## src/rtl/multicycle_addsub_n.sv

```systemverilog
// multicycle_addsub_n: sequential N-operand signed add/subtract engine.
// Operands and op bits are captured when start is accepted; one operand is
// folded into the accumulator per RUN cycle. done pulses for one cycle when
// the result is final. The ovf flag is sticky and records a signed overflow
// on any step.
// Optional build macro SATURATE_EN: an overflowing step clamps the
// accumulator to +MAX or MIN instead of wrapping.
module multicycle_addsub_n #(
  parameter int WIDTH = 8,
  parameter int N     = 4
) (
  input  logic               clock,
  input  logic               reset,
  input  logic               start,
  input  logic [N-1:0]       op_sel,
  input  logic [N*WIDTH-1:0] ops_in,
  output logic [WIDTH-1:0]   result,
  output logic               ovf,
  output logic               busy,
  output logic               done
);
  localparam int CNT_W = (N > 1) ? $clog2(N) : 1;

  localparam logic [1:0] IDLE = 2'd0;
  localparam logic [1:0] RUN  = 2'd1;
  localparam logic [1:0] DONE = 2'd2;

  localparam logic [WIDTH-1:0] SMAX = {1'b0, {(WIDTH-1){1'b1}}};
  localparam logic [WIDTH-1:0] SMIN = {1'b1, {(WIDTH-1){1'b0}}};
  localparam logic [CNT_W-1:0] LAST = CNT_W'(N-1);

  logic [1:0]                 state;
  logic [N-1:0][WIDTH-1:0]    ops_q;
  logic [N-1:0]               sel_q;
  logic [CNT_W-1:0]           idx;
  logic [WIDTH-1:0]           acc;
  logic                       ovf_q;

  logic [WIDTH-1:0]           opnd;
  logic                       sub;
  logic [WIDTH-1:0]           sum;
  logic                       step_ovf;
  logic [WIDTH-1:0]           acc_nxt;

  // One accumulate step: current operand, raw sum, overflow and the next acc
  always_comb begin
    opnd     = ops_q[idx];
    sub      = sel_q[idx];
    sum      = sub ? (acc - opnd) : (acc + opnd);
    // add overflows when the operands agree in sign and the sum does not;
    // sub overflows when the operands differ in sign and the sum leaves acc's sign
    if (sub)
      step_ovf = (acc[WIDTH-1] != opnd[WIDTH-1]) && (sum[WIDTH-1] != acc[WIDTH-1]);
    else
      step_ovf = (acc[WIDTH-1] == opnd[WIDTH-1]) && (sum[WIDTH-1] != acc[WIDTH-1]);
`ifdef SATURATE_EN
    // overflow direction always follows the sign of acc before the step
    acc_nxt = step_ovf ? (acc[WIDTH-1] ? SMIN : SMAX) : sum;
`else
    acc_nxt = sum;
`endif
  end

  // Control FSM plus the datapath registers it sequences
  always_ff @(posedge clock) begin
    if (reset) begin
      state <= IDLE;
      ops_q <= '0;
      sel_q <= '0;
      idx   <= '0;
      acc   <= '0;
      ovf_q <= 1'b0;
    end else begin
      case (state)
        IDLE, DONE: begin
          if (start) begin
            ops_q <= ops_in;
            sel_q <= op_sel;
            idx   <= '0;
            acc   <= '0;
            ovf_q <= 1'b0;
            state <= RUN;
          end else begin
            state <= IDLE;
          end
        end
        RUN: begin
          acc   <= acc_nxt;
          ovf_q <= ovf_q | step_ovf;
          if (idx == LAST) begin
            idx   <= '0;
            state <= DONE;
          end else begin
            idx   <= idx + CNT_W'(1);
          end
        end
        default: state <= IDLE;
      endcase
    end
  end

  assign result = acc;
  assign ovf    = ovf_q;
  assign busy   = (state == RUN);
  assign done   = (state == DONE);

endmodule

```

## config.mk

```make
export PLATFORM = ihp-sg13g2
export DESIGN_NAME = multicycle_addsub_n
export DESIGN_NICKNAME = d
export VERILOG_FILES = /design/src/rtl/multicycle_addsub_n.sv
export SDC_FILE = /design/constraint.sdc
export NUM_CORES = 1
export LEC_CHECK = 0
export ABC_AREA = 1
export BUFFER_PORTS_ARGS = -buffer_cell sg13g2_buf_4
export CAP_MARGIN = 5
export CELL_PAD_IN_SITES_DETAIL_PLACEMENT = 0
export CELL_PAD_IN_SITES_GLOBAL_PLACEMENT = 1
export CORE_AREA = 18 18 126 129
export CTS_CLUSTER_DIAMETER = 30
export DETAILED_ROUTE_END_ITERATION = 8
export DIE_AREA = 0 0 144 147
export PLACE_DENSITY = 0.89
export SETUP_SLACK_MARGIN = 0.02
export SLEW_MARGIN = 10
export SYNTH_ARGS = -nofsm -noshare
export SYNTH_HDL_FRONTEND = slang
export SYNTH_SLANG_ARGS = --single-unit
```

## constraint.sdc

```tcl
create_clock -name clock -period 2.65 [get_ports clock]
set_clock_uncertainty 0.2 [all_clocks]
set_input_delay 0.53 -clock clock [delete_from_list [all_inputs] [get_ports clock]]
set_output_delay 0.53 -clock clock [all_outputs]
set_load 0.01 [all_outputs]
```

### Word level (Yosys, flattened, before mapping)

Index checks and enable logic that the tools add are counted.

* bits in registers: 49
* input port bits: 39
* output and inout bits: 11
* logic and storage cells: 45

* magnitude comparators: 1
* $add $sub $neg: 3
* multiplexer cells: 16
* eq/ne operators: 8
* reduce and logical (&&, ||, !) cells: 7
* bitwise logic cells: 1

Operators by type and width (count)
* 2-to-1 mux 8 bit: 3
* binary-select mux 8 bit (select 2 bit): 1
* case mux 8 bit (2 select lines): 1
* adder 8 bit: 1
* case mux 2 bit (2 select lines): 2
* subtractor 8 bit: 1
* 2-to-1 mux 2 bit: 3
* == test 2 bit (second input constant): 2
* 2-to-1 mux 1 bit: 4
* AND reduction 2 bit: 2
* less-than comparator 2 x 3 -> 1 bit (second input constant): 1
* adder 2 x 1 -> 2 bit (second input constant): 1
* binary-select mux 1 bit (select 2 bit): 1
* == test 2 x 1 -> 1 bit (second input constant): 1
* logical AND 1 bit: 2
* zero test 2 bit: 1
* inequality test 1 bit: 2
* inequality test 2 x 1 -> 1 bit (second input constant): 1
* inequality test 2 bit (second input constant): 1
* case mux 1 bit (2 select lines): 1
* nonzero test 2 bit: 1
* OR reduction 2 bit: 1
* == test 1 bit: 1
* bitwise OR 1 bit: 1

### Depth between registers and ports, before layout

Gate-level depths: netlist of the first run.

* depth after elaboration: 9
* depth in mapped cells: 23
* depth with buffers taken out: 22

### Least setup slack after synthesis of the first run

OpenSTA, ideal clock, no wires.

* kind: flip-flop to flip-flop
* start point: reg idx[0]
* end point: reg ovf_q, in the netlist ovf
* cell stages (with the launch flop): 23
* setup time: 123 ps
* path buffers: 1
* arrival: 1648 ps
* path slack: 679 ps
* clock period less this slack: 1971 ps
* required time: 2327 ps
* cell sequence: dfrbpq_1 -> buf_16 -> inv_8 -> nand2_2 -> nor2_1 -> nor2_2 -> nand2_2 -> o21ai_1 -> nand2_2 -> xnor2_1 -> xor2_1 -> nand2_1 -> nand2_2 -> nand2_2 -> nand2_2 -> nand2_2 -> nand2_2 -> nand2_2 -> nand2_2 -> nand2_1 -> nand3_1 -> nand3_1 -> a21oi_1

* cells in the longest elaborated chain, start to end: 9
* elaborated cells between the ends (all ways): 15
* classes of those cells: add/sub: 2; eq/ne: 3; mux: 7; bitwise: 1; reduce/logical: 2

RTL lines
* start, declared: line 35 `logic [CNT_W-1:0] idx;`
* start signal, assigned: line 94 `idx <= idx + CNT_W'(1);`
* binary-select mux 8 bit (select 2 bit): line 47 `opnd = ops_q[idx];`
* 2-to-1 mux 8 bit (implied by the code): line 47
* adder 8 bit / subtractor 8 bit (equally long branches): line 49 `sum = sub ? (acc - opnd) : (acc + opnd);`
* 2-to-1 mux 8 bit: line 49
* inequality test 1 bit: line 53, 55
* logical AND 1 bit (on tied branches): line 55, 53
* 2-to-1 mux 1 bit *: line 52 `if (sub)`
* bitwise OR 1 bit *: line 89 `ovf_q <= ovf_q | step_ovf;`
* case mux 1 bit (2 select lines) *: line 74 `case (state)`
* end signal, assigned: line 89
* end, declared: line 37 `logic ovf_q;`

Every way passes the cells marked *; elsewhere a longest branch is shown, timed or not. The select of a mux whose other input is x is not followed.
A chain may end at the register's enable or synchronous reset.

### Worst setup path after layout of the first run

Same ends and word-level chain as after synthesis.

==> impl_metrics.py, run 1 <==
metrics = {
    "run_status": {
        "outcome": "finished, final reports clean",
    },
    "yosys": {
        "yosysMostFrequentCell": "a21oi_1",
        "synth_top_cell_by_area": "dfrbpq_1",
        "synth_area_um2": 5000,
        "syn_avg_cell_area_um2": 14.6,
        "synth-seq-cells": 49,
        "synth_top_area_share_pct": 48.0,
        "synth_ff_type": "dfrbpq_1",
        "ys.warnings.count": 1,
        "seq_area_frac_synth_pct": 48.0,
        "synth.top_cells.by_count": "a21oi_1, inv_1, o21ai_1, dfrbpq_1, nand2_1",
        "yosysUniqueCellTypes": 24,
        "netlist_instances": 342,
        "netlist_top_cells_area": "dfrbpq_1, a21oi_1, o21ai_1",
    },
    "route": {
        "ant_nets": 0,
        "drtIter0Drc": 114,
        "drt_pass1_iterations": 4,
        "viasPerCell": 5.13,
        "finalWirelength_um": 9160,
        "wl_per_cell_um": 19.8,
        "route.vias.total": 2369,
        "drc": 0,
    },
    "timing": {
        "slew_headroom_pct": 88.2,
        "period_minus_slack_ns": 2.31,
        "fmax_mhz": 432,
        "timing.hold.ws_ns": 0.0961,
        "fin_setup_tns_ns": 0,
        "setup_violations": 0,
        "drv_fanout": 0,
        "drv_slew": 0,
        "fin_crit_sh_pct": 87.3,
        "hold_viol_final": 0,
        "grt_setup_unrepaired": "false",
        "worstMarginPinSlew_ns": 0.297,
    },
    "clocking": {
        "htreeDepth": 3,
        "cts_root_buffer": "buf_4",
        "cts_hold_buf": 0,
        "cts_tree": "built",
        "clk_latency_ns": 0.23,
        "numCtsBuffers": 9,
        "cts_resized": 0,
        "postCtsSetupBuffers": 0,
        "cts_sinks": 49,
        "clk_pin_slew_ns": 0.05,
        "cts_buffer_depth": 2,
    },
    "setup_path": {
        "critPathKind": "reg -> reg",
        "endpoint_kind": "flop",
        "crit_required_ns": 2.56,
        "r2r-start": "idx[0]",
        "crit_fanout": 8,
        "crit_path_start": "idx[0]",
        "reg2reg_slack_ns": 0.34,
        "cp.arrival_ns": 2.23,
        "critPathLaunchType": "flop",
    },
    "final_layout": {
        "layout.nets": 496,
        "drive_gt1_share_pct": 18.4,
        "postLayoutCellArea_um2": 6200,
        "n_antenna_cell": 0,
        "syn_to_final_growth_pct": 24.1,
        "fin_cells": 462,
    },
    "floorplan": {
        "boundaryPins": 50,
        "core_area_um2": 11800,
        "rows": 29,
        "dieArea_um2": 21200,
        "die_w_um": 144,
        "start_util_pct": 42.4,
        "die_y_um": 147,
        "n_tap_cell": 0,
    },
    "placed_design": {
        "dp_cells": 446,
        "port_buffers": 49,
        "gp_congestion": 0.500,
        "dp_hpwl_um": 7650,
        "dpl_cell_area_um2": 6030,
    },
    "grt": {
        "grt_pass1_vias": 2449,
        "grt.total_usage_pct": 6.17,
        "grt_pass1_wl_um": 14900,
        "grt-ovfl-total": 0,
        "antenna_found_initial": 0,
        "grt_max_degree": 9,
    },
    "power_and_ir_drop": {
        "power_density_nw_per_um2": 290,
        "power.leakage_nw": 376,
        "vdd_drop_max_v": 0.00316,
    },
    "min_path": {
        "min-delay-start": "ops_q[19]",
        "hold_path.class": "reg -> reg",
    },
    "run": {
        "drv_cap": 0,
    },
}
==> per-stage QoR <==
stage                     utilization, %  total power, W  setup slack [ns]
after global placement              51.2         0.00150             0.459
after floorplan                        -         0.00140             0.679
after global routing                52.6         0.00189             0.129
after detailed placement            51.2         0.00152             0.358
after CTS                           52.6         0.00181             0.349
final                               52.6         0.00180             0.336
==> routing by layer <==
layer / GRT usage [%] / wire length [um]
Metal5: 0 / 0
Metal4: 0.0444 / 168
Metal3: 9.17 / 3880
Metal2: 16.5 / 5110
==> path summary, 6_finish.rpt <==
path / endpoint / depth (start not counted)
setup reg to reg: ovf / 20
setup / recovery: ovf / 20
hold reg to reg: ops_q[19] / 2
hold / removal: ops_q[19] / 2
==> layout make-up <==
cell class	instances	area, um2
repair buffers	72	878
multi-input cells	222	2080
clock inverters	7	38.1
inverters	54	321
fillers	711	5590
tie cells	49	356
flip-flops and latches	49	2400
clock buffers	9	131
==> worst max-delay path: stages, from the launching register on <==
cell and delay, ns:
dfrbpq_1 0.32, buf_1 0.17, nand2_1 0.08, nand3_1 0.06
nand2_2 0.09, o21ai_1 0.16, xor2_1 0.17, nor2_1 0.06
o21ai_1 0.16, nand2_1 0.11, nand2_2 0.06, nand2_2 0.05
nand2_2 0.05, nand2_2 0.05, nand2_2 0.05, nand2_2 0.06
nand2_2 0.05, nand2_1 0.05, nand3_1 0.05, nand3_1 0.08
a21oi_1 0.07
==> sequential cells by signal (all words and copies together) (netlist names) <==
signal  flops
idx         2
ovf         1
result      8
sel_q       4
state       2
ops_q      32
==> report_power, final <==
group	total, W	internal [W]	switching [W]
clock	0.000297	0.000133	0.000164
combinational	0.000391	0.000168	0.000223
sequential	0.00111	0.00108	0.0000304
total	0.00180	0.00138	0.000418
==> logic make-up (layout without fill, tap and decap cells) <==
logic type	Yosys count	count (layout)	synth area share [%]
other	1	49	0.145
buffers and inverters	70	142	10.3
flip-flops	49	49	48.0
AND/OR/NAND/NOR	96	96	16.6
AO/OA/AOI/OAI	113	113	21.2
XOR/XNOR	13	13	3.78
==> cells in the final DEF (no fill, tap or decap), types with 3 or more instances in the layout <==
master	instances
inv_1	58
buf_4	58
a21oi_1	54
o21ai_1	51
dfrbpq_1	49
tiehi	49
nand2_1	33
buf_1	23
nand2_2	16
nor2_1	15
nand3_1	14
xnor2_1	9
nor2_2	7
nand2b_1	5
a221oi_1	4
xor2_1	4
a22oi_1	3
Power figures use the tool's default switching activity.
==> run 2: changes to the inputs <==
CELL_PAD_IN_SITES_DETAIL_PLACEMENT = 2   (was 0)
CELL_PAD_IN_SITES_GLOBAL_PLACEMENT = 2   (was 1)
CORE_AREA = 18 18 137 140   (was 18 18 126 129)
DIE_AREA = 0 0 155 158   (was 0 0 144 147)
==> run 2 against run 1 <==
- register-to-register slack got worse by 0.07 ns
- design area about the same
- global-route usage is 0.27 points higher
- total power increased by 1.8%
- sequential power about the same
- clock power is 5% higher
- critical endpoint unchanged
==> impl_metrics.py, run 2 (synthesis results as in run 1) <==
metrics = {
    "route": {
        "wl_per_cell_um": 23.9,
        "drc": 0,
        "wl_metal2_um": 6430,
        "drtIter0Drc": 132,
        "viasPerCell": 5.26,
        "wl_metal3_um": 4370,
        "wl_metal4_um": 239,
        "drt_pass1_iterations": 4,
        "finalWirelength_um": 11000,
        "route.vias.total": 2425,
        "ant_nets": 0,
    },
    "timing": {
        "setup_violations": 0,
        "fmax_mhz": 420,
        "fin_ws_ns": 0.268,
        "slew_headroom_pct": 87.6,
        "drv_fanout": 0,
        "period_minus_slack_ns": 2.38,
        "timing.hold.ws_ns": 0.0960,
        "hold_viol_final": 0,
        "grt_setup_unrepaired": "false",
        "worstMarginPinSlew_ns": 0.310,
        "fin_setup_tns_ns": 0,
        "fin_crit_sh_pct": 89.9,
        "drv_slew": 0,
    },
    "power_and_ir_drop": {
        "power.leakage_nw": 522,
        "finalPower_w": 0.00183,
        "vdd_drop_max_v": 0.00572,
        "power_density_nw_per_um2": 296,
    },
    "clocking": {
        "cts_hold_buf": 0,
        "clk_latency_ns": 0.24,
        "clk_pin_slew_ns": 0.06,
        "postCtsSetupBuffers": 0,
        "numCtsBuffers": 9,
        "cts_tree": "built",
        "htreeDepth": 3,
        "cts_buffer_depth": 2,
        "cts_sinks": 49,
        "cts_resized": 0,
        "cts_root_buffer": "buf_4",
    },
    "final_layout": {
        "largest_register_ffs": 32,
        "regArea_um2": 2400,
        "multi_input_area_um2": 2080,
        "n_fill_cell": 1009,
        "syn_to_final_growth_pct": 24.0,
        "n_antenna_cell": 0,
        "layout.nets": 495,
        "postLayoutCellArea_um2": 6190,
        "drive_gt1_share_pct": 18.7,
        "layout_common_cells": "inv_1, buf_4, a21oi_1",
        "regMostFlops": "ops_q",
    },
    "grt": {
        "antenna_found_initial": 0,
        "grt_pass1_wl_um": 17600,
        "grt_max_degree": 9,
        "grt_pass1_vias": 2653,
        "grt-ovfl-total": 0,
        "grt.total_usage_pct": 6.45,
    },
    "setup_path": {
        "endpoint_kind": "flop",
        "reg2reg_to": "ovf",
        "reg2reg_slack_ns": 0.27,
        "crit_fanout": 8,
        "crit_required_ns": 2.57,
        "critPathLaunchType": "flop",
        "crit_path_start": "idx[0]",
        "critPathKind": "reg -> reg",
        "r2r-start": "idx[0]",
        "crit_end": "ovf",
        "r2r_cells": 20,
        "cp.arrival_ns": 2.30,
    },
    "floorplan": {
        "core_area_um2": 14300,
        "dieArea_um2": 24500,
        "n_tap_cell": 0,
        "rows": 32,
        "start_util_pct": 34.8,
        "die_w_um": 155,
        "die_y_um": 158,
        "boundaryPins": 50,
    },
    "placed_design": {
        "dp_slack_ns": 0.239,
        "dpl_cell_area_um2": 6020,
        "dp_hpwl_um": 9000,
        "port_buffers": 49,
        "gp_congestion": 0.507,
    },
    "min_path": {
        "hold_path.class": "reg -> reg",
    },
    "run": {
        "drv_cap": 0,
    },
    "run_status": {
        "outcome": "finished, final reports clean",
    },
}
==> run 2: how the worst min path moves through the flow <==
stage	endpoint	depth (start not counted)	slack (ns)	startpoint
final	sel_q[3]	2	0.1	sel_q[3]
after CTS	sel_q[3]	2	0.1	sel_q[3]
after global routing	ops_q[17]	2	0.11	ops_q[17]
after detailed placement	ops_q[18]	2	0.08	ops_q[18]
after global placement	ops_q[29]	2	0.08	ops_q[29]
after floorplan	ops_q[17]	2	0.06	ops_q[17]
==> run 2: stage by stage <==
| stage | utilization (%) | std cells |
|---|---|---|
| 4_1_cts | 43.2 | 461 |
| 3_3_place_gp | 42.0 | 445 |
| 5_1_grt | 43.2 | 461 |
| 2_1_floorplan | - | 390 |
| 3_5_place_dp | 42.0 | 445 |
| 6_report | 43.2 | 461 |
==> run 2: routing by layer <==
metal	part of all wire, %	vias up	GRT usage (%)
Metal2	58	1049	18.2
Metal1	-	1335	-
Metal5	0	-	0
Metal3	40	41	8.82
Metal4	2.2	0	0
==> run 2: final cells by class <==
| class | instances | area share (%) |
|---|---|---|
| multi-input combinational | 222 | 33.5 |
| inverter | 54 | 5.18 |
| clock buffer | 9 | 2.11 |
| sequential | 49 | 38.8 |
| tie | 49 | 5.74 |
| clock inverter | 7 | 0.615 |
| timing repair buffer | 71 | 14.1 |
==> run 2: power breakdown <==
group / internal, W / switching, W / total, W
clock network: 0.000133 / 0.000177 / 0.000311
registers: 0.00108 / 0.0000310 / 0.00111
logic: 0.000167 / 0.000241 / 0.000409
total: 0.00138 / 0.000450 / 0.00183
==> run 2: worst max-delay path, cell delays in order (launching register included) <==
cell      delay (ns)
dfrbpq_2        0.28
buf_1           0.18
nand2_1         0.09
nand3_1         0.06
nand2_2         0.09
o21ai_1         0.18
nand2_2         0.11
xnor2_1         0.12
xor2_1          0.18
nand2_1         0.10
nand2_2         0.06
nand2_2         0.05
nand2_2         0.05
nand2_2         0.05
nand2_2         0.06
nand2_2         0.08
nand2_2         0.05
nand2_1         0.06
nand3_1         0.05
nand3_1         0.10
a21oi_1         0.07
==> run 3: changes to the inputs <==
CORE_AREA = 25 25 140 143   (was 18 18 137 140)
DIE_AREA = 0 0 165 168   (was 0 0 155 158)
PLACE_DENSITY = 0.94   (was 0.89)
clock period = 2.8 ns   (was 2.65 ns; I/O delays follow)
==> run 3 against run 2 <==
- wire length rose by 11%
- total power shrank 5.1%
- flip-flop and latch count unchanged
==> impl_metrics.py, run 3 (synthesis results as in run 1) <==
metrics = {
    "timing": {
        "fin_crit_sh_pct": 88.5,
        "slew_headroom_pct": 87.1,
        "worstMarginPinSlew_ns": 0.324,
        "drv_fanout": 0,
        "grt_setup_unrepaired": "false",
        "period_minus_slack_ns": 2.48,
        "fin_ws_ns": 0.321,
        "hold_viol_final": 0,
        "setup_violations": 0,
        "drv_slew": 0,
        "fin_setup_tns_ns": 0,
        "fmax_mhz": 403,
    },
    "setup_path": {
        "cp.arrival_ns": 2.40,
        "critPathLaunchType": "flop",
        "endpoint_kind": "flop",
        "slowest_stage": "dfrbpq_1",
        "crit_family": "simple AND/OR/NAND/NOR gates",
        "r2r_cells": 20,
        "crit_top_cell": "nand2_2",
        "reg2reg_to": "ovf",
        "r2r-start": "idx[0]",
        "path_buf_inv": 1,
        "crit_fanout": 7,
        "reg2reg_slack_ns": 0.32,
        "crit_path_start": "idx[0]",
        "path_cells": "buf_1 > nand2_1 > nand3_1 > nand2_2 > o21ai_1 > xor2_1 > nor2_1 > o21ai_1 > nand2_1 > nand2_2 > nand2_2 > nand2_2 > nand2_2 > nand2_2 > nand2_2 > nand2_2 > nand2_2 > nand3_1 > nand3_1 > a21oi_1",
        "critPathKind": "reg -> reg",
        "slowest_delay_ns": 0.31,
        "crit_required_ns": 2.72,
    },
    "clocking": {
        "clk_pin_slew_ns": 0.06,
        "cts_hold_buf": 0,
        "cts_buffer_depth": 2,
        "cts_tree": "built",
        "postCtsSetupBuffers": 0,
        "htreeDepth": 3,
        "clk_latency_ns": 0.24,
        "numCtsBuffers": 9,
        "cts_sinks": 49,
        "cts_root_buffer": "buf_4",
        "cts_resized": 0,
    },
    "final_layout": {
        "layout_common_cells": "inv_1, buf_4, a21oi_1",
        "drive_gt1_share_pct": 18.5,
        "regArea_um2": 2400,
        "n_fill_cell": 911,
        "multi_input_area_um2": 2080,
        "largest_register_ffs": 32,
        "layout.nets": 494,
        "regMostFlops": "ops_q",
        "n_antenna_cell": 0,
        "syn_to_final_growth_pct": 23.8,
    },
    "grt": {
        "grt_pass1_wl_um": 19200,
        "grt_pass1_vias": 2702,
        "grt_max_degree": 9,
        "grt-ovfl-total": 0,
        "grt.total_usage_pct": 6.26,
        "antenna_found_initial": 0,
    },
    "placed_design": {
        "dp_slack_ns": 0.358,
        "port_buffers": 49,
        "dp_hpwl_um": 9930,
        "gp_congestion": 0.479,
    },
    "floorplan": {
        "n_tap_cell": 0,
        "start_util_pct": 38.6,
        "rows": 30,
        "dieArea_um2": 27700,
        "boundaryPins": 50,
        "core_area_um2": 13000,
        "die_w_um": 165,
        "die_y_um": 168,
    },
    "min_path": {
        "hold_path_end": "ops_q[10]",
        "min_path_cells": 2,
        "min-delay-start": "ops_q[10]",
        "hold_path.class": "reg -> reg",
    },
    "power_and_ir_drop": {
        "power_frac_comb_pct": 22.5,
        "p_clk_share_pct": 16.9,
        "power_density_nw_per_um2": 281,
        "seq_power_share_pct": 60.5,
        "vdd_drop_max_v": 0.00571,
        "internal-power_w": 0.00131,
        "switching_share_pct": 24.8,
        "finalPower_w": 0.00174,
        "p_sw_w": 0.000431,
        "power.leakage_nw": 436,
    },
    "run_status": {
        "outcome": "finished, final reports clean",
    },
    "run": {
        "drv_cap": 0,
    },
    "route": {
        "drtIter0Drc": 134,
        "drc": 0,
        "drt_pass1_iterations": 4,
        "wl_per_cell_um": 26.7,
        "ant_nets": 0,
        "wl_metal3_um": 4730,
        "wl_metal2_um": 7350,
        "finalWirelength_um": 12300,
        "wl_metal4_um": 217,
        "route.vias.total": 2495,
        "viasPerCell": 5.42,
    },
}
run 3: cell types whose count changed in the layout (fill, tap and decap cells not counted):
cell and delta:
buf_1 -1, dfrbpq_1 +1, dfrbpq_2 -1
run 3: power groups by stage:
stage	Sequential, W	Clock (W)	Combinational (W)
floorplan	0.00106	0	0.000267
global placement	0.00106	0	0.000364
detailed placement	0.00107	0	0.000390
CTS	0.00105	0.000307	0.000394
global route	0.00106	0.000335	0.000437
finish	0.00105	0.000294	0.000392
run 3: cell type report:
class,count,area share (%)
sequential,49,38.8
clock inverter,7,0.616
timing repair buffer,70,14.0
tie,49,5.75
clock buffer,9,2.11
multi-input combinational,222,33.6
inverter,54,5.19
run 3: worst max path at each step:
stage | endpoint | cells after the start | slack (ns)
3_3_place_gp | ovf | 17 | 0.56
3_5_place_dp | ovf | 20 | 0.36
2_1_floorplan | ovf | 22 | 0.83
4_1_cts | ovf | 20 | 0.35
6_report | ovf | 20 | 0.32
5_1_grt | ovf | 20 | 0.17
run 3: through the flow:
step           hold slack (ns)  utilization, %  cells  instance area (um2)
2_1_floorplan           0.0639               -    390                 5350
3_3_place_gp            0.0755            46.4    444                 6020
3_5_place_dp            0.0827            46.4    444                 6020
4_1_cts                 0.0996            47.7    460                 6190
5_1_grt                  0.117            47.7    460                 6190
6_report                0.0961            47.7    460                 6190
run 3: tightest hold or removal path, stage by stage, from the launching register on:
cell and delay (ns):
dfrbpq_1 0.19, inv_1 0.03, a21oi_1 0.05
run 3: routing by layer:
layer   up-vias  part of all wire (%)  GRT usage (%)
Metal5        -                     0              0
Metal4        0                   1.8              0
Metal3       36                    38           8.56
Metal2     1117                    60           17.4
Metal1     1342                     -              -
